**src/rtl/bcd_scan4_if.sv**
```systemverilog
// Display-side bundle for the four-digit scanner: digit/dp requests in,
// decoder code, active-low anodes, decimal point and slot tick out.
interface bcd_scan4_if;
  logic [15:0] x;
  logic [3:0]  dp_in;
  logic        lzb;
  logic [3:0]  d;
  logic [3:0]  an;
  logic        dp;
  logic        tick;

  modport master (
    output x, dp_in, lzb,
    input  d, an, dp, tick
  );

  modport slave (
    input  x, dp_in, lzb,
    output d, an, dp, tick
  );
endinterface

```
**src/rtl/bcd_scan4.sv**
```systemverilog
// Four-digit multiplexed display scanner: per-frame snapshot of BCD digits,
// one blank cycle per slot for anti-ghosting, optional leading-zero blanking.
module bcd_scan4 #(
  parameter int DIV = 50000
) (
  input  logic       clk,
  input  logic       reset,
  bcd_scan4_if.slave bus
);
  localparam int CW = $clog2(DIV);
  localparam logic [CW-1:0] LAST = CW'(DIV - 1);

  logic [CW-1:0] cnt_reg;
  logic [1:0]    idx_reg;
  logic [15:0]   snap_reg;
  logic [3:0]    dps_reg;
  logic          lzb_reg;
  logic          tick;
  logic          en;
  logic [3:0]    nz;
  logic [3:0]    blank;

  assign tick = (cnt_reg == LAST);

  always_ff @(posedge clk) begin
    if (reset) begin
      cnt_reg  <= '0;
      idx_reg  <= 2'd0;
      snap_reg <= 16'h0000;
      dps_reg  <= 4'h0;
      lzb_reg  <= 1'b0;
    end else begin
      // lzb is registered so no input reaches an output combinationally
      lzb_reg <= bus.lzb;
      if (tick) begin
        cnt_reg <= '0;
        idx_reg <= idx_reg + 2'd1;
        if (idx_reg == 2'd3) begin
          snap_reg <= bus.x;
          dps_reg  <= bus.dp_in;
        end
      end else begin
        cnt_reg <= cnt_reg + 1'b1;
      end
    end
  end

  // A digit is blanked when it and every more-significant digit are zero
  for (genvar gi = 0; gi < 4; gi++) begin : g_nz
    assign nz[gi] = (snap_reg[4*gi +: 4] == 4'd0);
  end

  assign blank[3] = nz[3];
  for (genvar gi = 1; gi < 3; gi++) begin : g_blank
    assign blank[gi] = nz[gi] & blank[gi+1];
  end
  assign blank[0] = 1'b0;

  assign en       = (cnt_reg != '0) && !(lzb_reg && blank[idx_reg]);
  assign bus.d    = snap_reg[{idx_reg, 2'b00} +: 4];
  assign bus.tick = tick;

  always_comb begin
    bus.an = 4'hF;
    bus.dp = 1'b1;
    if (en) begin
      bus.an[idx_reg] = 1'b0;
      bus.dp          = ~dps_reg[idx_reg];
    end
  end
endmodule

```
**src/flat_wrapper.sv**
```systemverilog
// flat-port wrapper written by rule: the top's interface ports become plain ports
module bcd_scan4_flat 
#(
  parameter int DIV = 50000
)
  (clk, reset, bus_x, bus_dp_in, bus_lzb, bus_d, bus_an, bus_dp, bus_tick);
  bcd_scan4_if bus_i ();
  input  logic clk;
  input  logic reset;
  input wire logic [$bits(bus_i.x)-1:0] bus_x;
  input wire logic [$bits(bus_i.dp_in)-1:0] bus_dp_in;
  input wire logic [$bits(bus_i.lzb)-1:0] bus_lzb;
  output wire logic [$bits(bus_i.d)-1:0] bus_d;
  output wire logic [$bits(bus_i.an)-1:0] bus_an;
  output wire logic [$bits(bus_i.dp)-1:0] bus_dp;
  output wire logic [$bits(bus_i.tick)-1:0] bus_tick;
  assign bus_i.x = bus_x;
  assign bus_i.dp_in = bus_dp_in;
  assign bus_i.lzb = bus_lzb;
  assign bus_d = bus_i.d;
  assign bus_an = bus_i.an;
  assign bus_dp = bus_i.dp;
  assign bus_tick = bus_i.tick;
  bcd_scan4 #(.DIV(DIV)) u_core (.clk(clk), .reset(reset), .bus(bus_i));
endmodule
```
**config.mk**
```make
export PLATFORM = ihp-sg13g2
export DESIGN_NAME = bcd_scan4_flat
export DESIGN_NICKNAME = d
export VERILOG_FILES = /design/src/rtl/bcd_scan4_if.sv /design/src/rtl/bcd_scan4.sv /design/src/flat_wrapper.sv
export SDC_FILE = /design/constraint.sdc
export NUM_CORES = 1
export LEC_CHECK = 0
export BUFFER_PORTS_ARGS = -buffer_cell sg13g2_buf_2
export CAP_MARGIN = 5
export CELL_PAD_IN_SITES_DETAIL_PLACEMENT = 1
export CELL_PAD_IN_SITES_GLOBAL_PLACEMENT = 1
export CORE_ASPECT_RATIO = 1.75
export CORE_MARGIN = 22
export CORE_UTILIZATION = 35
export CTS_CLUSTER_DIAMETER = 200
export DETAILED_ROUTE_END_ITERATION = 10
export HOLD_SLACK_MARGIN = 0.06
export PLACE_DENSITY_LB_ADDON = 0.1
export SYNTH_ARGS = -nofsm -noshare
export SYNTH_HDL_FRONTEND = slang
export SYNTH_SLANG_ARGS = --single-unit
```
**constraint.sdc**
```tcl
create_clock -name clk -period 1.5 [get_ports clk]
set_input_delay 0.075 -clock clk [delete_from_list [all_inputs] [get_ports clk]]
set_output_delay 0.075 -clock clk [all_outputs]
set_load 0.05 [all_outputs]
```
==> impl_metrics.ini, run 1 <==
[sta]
finalCritPeriodShare = 0.934
worst_clock_skew_ns = 0.00218
relSlewSlack = 0.879
finalSetupViolCount = 0
fmax_mhz = 714
period_minus_slack_ns = 1.40
slew_viol_final = 0
drv_fanout = 0
worst_pin_slew_ns = 0.304
tns_ns = 0
hold_viol = 0
rsz0062_at_grt = false

[run_status]
outcome = finished, final reports clean

[place]
dp_hpwl_um = 6980
portBuffers = 32
gp_congestion = 0.510
post_dp_cell_area_um2 = 4420

[cells_and_area]
fin_util = 0.416
nets = 336
fin_area_um2 = 4700
syn_to_final_growth_pct = 16.3
multiInputGateArea_um2 = 1710
fill_cells = 805
regArea_um2 = 1910
antenna_cells = 0
drive_gt1_frac = 0.160

[critical_path]
endpoint_kind = output pin
worst_setup_path_start_kind = register
crit_type = register to output pin
crit_required_ns = 1.42
crit_path_max_fanout = 6
arrival_ns = 1.33

[floorplanning]
initial_core_util = 0.358
io_pins = 33
core_um2 = 11300
die_area_um2 = 23300
rows = 37
die_h_um = 186
die_x_um = 125
tapCellCount = 0

[routing]
wl_per_cell_um = 27.8
wirelength_um = 8690
ant_nets = 0
drcViolationCount = 0
vias = 1864
drt-pass1-iter-count = 4
vias_per_cell = 5.97
drt-initial-drc-count = 88

[logic_synthesis]
avgSynthCellArea_um2 = 18.3
ys_ff_latch = 39
yosys.cell_types.count = 27
synth_top_area_frac = 0.473
syn_inst = 221
yosysTopAreaCell = dfrbpq_1
synth_area_leaders = dfrbpq_1, nand4_1, buf_8, o21ai_1, mux4_1
ys_warn_count = 1
syn_area_um2 = 4040
synth_ff_type = dfrbpq_1
ys_seq_area_frac = 0.473

[flow_run]
maxCapViolations = 0

[clock_tree]
ctsLongestPathBuffers = 2
cts_tree = done
clockRootBuffer = buf_8
clk_pin_slew_worst_paths_ns = 0.03
insertion_delay_ns = 0.18
cts_buffers = 9
h-tree-depth = 3
cts.sinks = 39

[power]
powerDensity_nw_per_um2 = 472
vdd_drop_max_uv = 2810
p_leak_nw = 404

[grt]
grt_pass1_vias = 1932
antenna_found_initial = 0
track_usage = 0.0541
grt_pass1_wl_um = 13100
grt_overflow = 0
grt_start_max_net_pins = 9

[hold_path]
hold_class = input port to register
-- cell usage after synthesis, types with 5 or more instances --
cell type  count
a21oi_1       21
nand2_1        7
nand4_1       29
mux4_1         5
nor3_1         6
nand3_1       11
o21ai_1       22
buf_4          5
buf_8         12
nor4_1         8
nor2_1        21
dfrbpq_1      39
xor2_1         5
xnor2_1       10
inv_1          5
-- layer usage --
metal	track usage	wire length, um	vias to the layer above
Metal5	0	0	-
Metal4	0	52	0
Metal3	0.0607	2900	10
Metal2	0.171	5740	862
Metal1	-	-	992
-- cell type report --
class	count	area share
Clock buffer	9	0.0452
Clock inverter	1	0.00116
Inverter	5	0.00580
Multi-Input combinational cell	155	0.364
Sequential cell	39	0.407
Tie cell	39	0.0603
Timing Repair Buffer	64	0.117
-- critical path: stages, from the launching register on --
cell and delay [ns]:
dfrbpq_1 0.22, nor4_2 0.21, and2_2 0.20, nand4_1 0.10, buf_1 0.15, nand4_1 0.10, buf_2 0.17
-- cell usage in the layout, fill, tap and decap left out, types with 10 or more instances in the layout --
cell type	synthesis	routed
a21oi_1	21	21
xnor2_1	10	10
nor2_1	21	21
nand4_1	29	29
o21ai_1	22	22
dfrbpq_1	39	39
nand3_1	11	11
buf_2	1	34
buf_1	2	27
tiehi	1	39
-- path summary, 6_finish.rpt --
kind / startpoint / to / slack, ns / cells past startpoint
setup / recovery: u_core.cnt_reg[5] / bus_an[2] / 0.1 / 6
setup reg to reg: u_core.idx_reg[0] / u_core.snap_reg[15] / 0.19 / 5
hold / removal: reset / u_core.snap_reg[6] / 0.07 / 2
hold reg to reg: u_core.snap_reg[2] / u_core.snap_reg[2] / 0.30 / 2
-- power by group --
group | internal, W | total (W) | switching [W]
clock | 0.000441 | 0.000715 | 0.000273
combinational | 0.0000300 | 0.0000759 | 0.0000459
sequential | 0.00142 | 0.00142 | 0.00000638
-- per-stage QoR --
step	hold slack [ns]	cells	setup slack, ns	total power (W)
floorplan	0.165	259	0.389	0.00148
global placement	0.235	299	0.192	0.00151
detailed placement	0.234	299	0.154	0.00151
CTS	0.0701	310	0.0419	0.00224
global route	0.0726	312	0.00932	0.00228
finish	0.0725	312	0.0991	0.00221
-- cell families (layout without fill, tap and decap cells) --
group                  Yosys count  count (layout)  synth area share
AND/OR/NAND/NOR                 89              89             0.212
AO/OA/AOI/OAI                   45              45             0.103
other                            1              39           0.00180
flip-flops                      39              39             0.473
buffers and inverters           26              79             0.104
XOR/XNOR                        15              15            0.0539
multiplexers                     6               6            0.0517
-- what timing repair did --
action                                  CTS  global route
endpoints found under the setup margin    0             6
hold buffers                              1             0
hold endpoints to repair                  1             0
setup buffers                             0             2
resized for setup                         0             2
Note: power is estimated with default switching activity, not from simulation.
==> inputs of run 2 (changes only) <==
--- a/config.mk
+++ b/config.mk
@@ -15,7 +15,7 @@
 export CTS_CLUSTER_DIAMETER = 200
 export DETAILED_ROUTE_END_ITERATION = 10
 export HOLD_SLACK_MARGIN = 0.06
-export PLACE_DENSITY_LB_ADDON = 0.1
+export PLACE_DENSITY_LB_ADDON = 0.12
 export SYNTH_ARGS = -nofsm -noshare
 export SYNTH_HDL_FRONTEND = slang
 export SYNTH_SLANG_ARGS = --single-unit
==> run 2 against run 1 <==
  * Count of clock-buffer cells in the layout stayed put
  * Combinational power grew 5.7%
  * Wire length up 2.0%
  * Cell count up 1.3%
==> impl_metrics.ini, run 2 (same netlist as run 1, synthesis figures left out) <==
[run_status]
outcome = finished, final reports clean

[routing]
vias_per_cell = 5.93
drcViolationCount = 0
wirelength_um = 8870
ant_nets = 0
drt-initial-drc-count = 86
wl_metal3_um = 2850
wl_per_cell_um = 28.1
wl_metal2_um = 5830
drt-pass1-iter-count = 4
wl_metal4_um = 194
vias = 1875

[floorplanning]
die_h_um = 186
tapCellCount = 0
die_x_um = 125
initial_core_util = 0.358
io_pins = 33
core_um2 = 11300
rows = 37
die_area_um2 = 23300

[critical_path]
ff2ff_setup_slack_ns = 0.17
crit_type = register to output pin
cp-endpoint = bus_tick
crit_required_ns = 1.42
crit_path_max_fanout = 8
critPathLaunch = u_core.cnt_reg[1]
endpoint_kind = output pin
ff2ff_path_depth = 5
r2r-end = u_core.snap_reg[0]
worst_setup_path_start_kind = register
reg2reg_from = u_core.idx_reg[0]
arrival_ns = 1.27

[sta]
slew_viol_final = 0
fmax_mhz = 745
worst_pin_slew_ns = 0.308
rsz0062_at_grt = false
finalSetupViolCount = 0
finalCritPeriodShare = 0.895
hold_viol = 0
period_minus_slack_ns = 1.34
drv_fanout = 0
worst_clock_skew_ns = 0.00302
relSlewSlack = 0.877
final.setup.worst_slack_ns = 0.157
tns_ns = 0

[clock_tree]
cts_buffers = 9
cts.sinks = 39
clockRootBuffer = buf_8
ctsLongestPathBuffers = 2
cts_tree = done
insertion_delay_ns = 0.17
clk_pin_slew_worst_paths_ns = 0.03
h-tree-depth = 3

[place]
dpl.cell_count = 303
dp_hpwl_um = 7220
portBuffers = 32
pre_cts_slack_ns = 0.170
gp_congestion = 0.505

[power]
p_leak_nw = 399
vdd_drop_max_uv = 3900
power.net_switching_w = 0.000326
pwr-share-seq = 0.641
swShare = 0.147
p_comb_frac = 0.036
powerDensity_nw_per_um2 = 468
p_int_w = 0.00189
p_total_w = 0.00222
p_clk_frac = 0.322

[cells_and_area]
multiInputGateArea_um2 = 1710
regArea_um2 = 1910
layoutNonFillerInstCount = 316
fill_cells = 809
fin_util = 0.420
antenna_cells = 0
mostFrequentLayoutCells = dfrbpq_1, tiehi, buf_2
syn_to_final_growth_pct = 17.3
nets = 340
drive_gt1_frac = 0.158

[hold_path]
hold_class = input port to register

[grt]
antenna_found_initial = 0
grt_pass1_wl_um = 13800
track_usage = 0.0564
grt_start_max_net_pins = 9
grt_overflow = 0
grt_pass1_vias = 1950

[flow_run]
maxCapViolations = 0
==> run 2: cell count changes in the layout (fill, tap and decap cells not counted) <==
cell   before  now
buf_1      27   31
buf_4       2    1
buf_8       9   10
==> run 2: how the worst min path moves through the flow <==
| stage | slack [ns] | from | cells past startpoint | to |
|---|---|---|---|---|
| global placement | 0.23 | bus_lzb | 2 | u_core.lzb_reg |
| detailed placement | 0.23 | bus_lzb | 2 | u_core.lzb_reg |
| CTS | 0.08 | bus_dp_in[1] | 3 | u_core.dps_reg[1] |
| global route | 0.07 | bus_dp_in[3] | 3 | u_core.dps_reg[3] |
| finish | 0.09 | bus_dp_in[1] | 3 | u_core.dps_reg[1] |
| floorplan | 0.16 | bus_lzb | 1 | u_core.lzb_reg |
==> run 2: stage by stage <==
stage	hold slack, ns	area (um2)
2_1_floorplan	0.165	4310
3_3_place_gp	0.229	4480
3_5_place_dp	0.232	4480
4_1_cts	0.0757	4710
5_1_grt	0.0706	4730
6_report	0.0877	4730
==> run 2: cell type report <==
cell class                      instances  share of cell area
Tie cell                               39              0.0598
Clock buffer                            9              0.0448
Sequential cell                        39               0.404
Timing Repair Buffer                   68               0.124
Multi-Input combinational cell        155               0.361
Inverter                                5             0.00575
Clock inverter                          1             0.00115
==> run 2: repair_timing <==
| action | CTS | global route |
|---|---|---|
| pin swaps | 0 | 1 |
| setup endpoints to repair | 2 | 5 |
| setup buffers | 0 | 2 |
| hold buffers | 1 | 0 |
| resized for setup | 1 | 1 |
| hold endpoints to repair | 1 | 0 |
==> run 2: layer usage <==
layer / GRT usage / share of wire
Metal5: 0 / 0
Metal4: 0 / 0.022
Metal3: 0.0625 / 0.32
Metal2: 0.179 / 0.66
==> run 2: critical path, stage by stage, from the launching register on <==
cell and delay, ns:
dfrbpq_1 0.18, buf_1 0.13, and4_1 0.24, nand3_1 0.13, buf_2 0.15, nor2_1 0.10, buf_2 0.17
==> run 2: power by group through the flow <==
| stage | Clock, W | Sequential, W | Combinational (W) |
|---|---|---|---|
| after floorplan | 0 | 0.00143 | 0.0000440 |
| after global placement | 0 | 0.00143 | 0.0000783 |
| after detailed placement | 0 | 0.00143 | 0.0000782 |
| after CTS | 0.000739 | 0.00142 | 0.0000799 |
| after global routing | 0.000774 | 0.00142 | 0.0000900 |
| final | 0.000714 | 0.00142 | 0.0000802 |
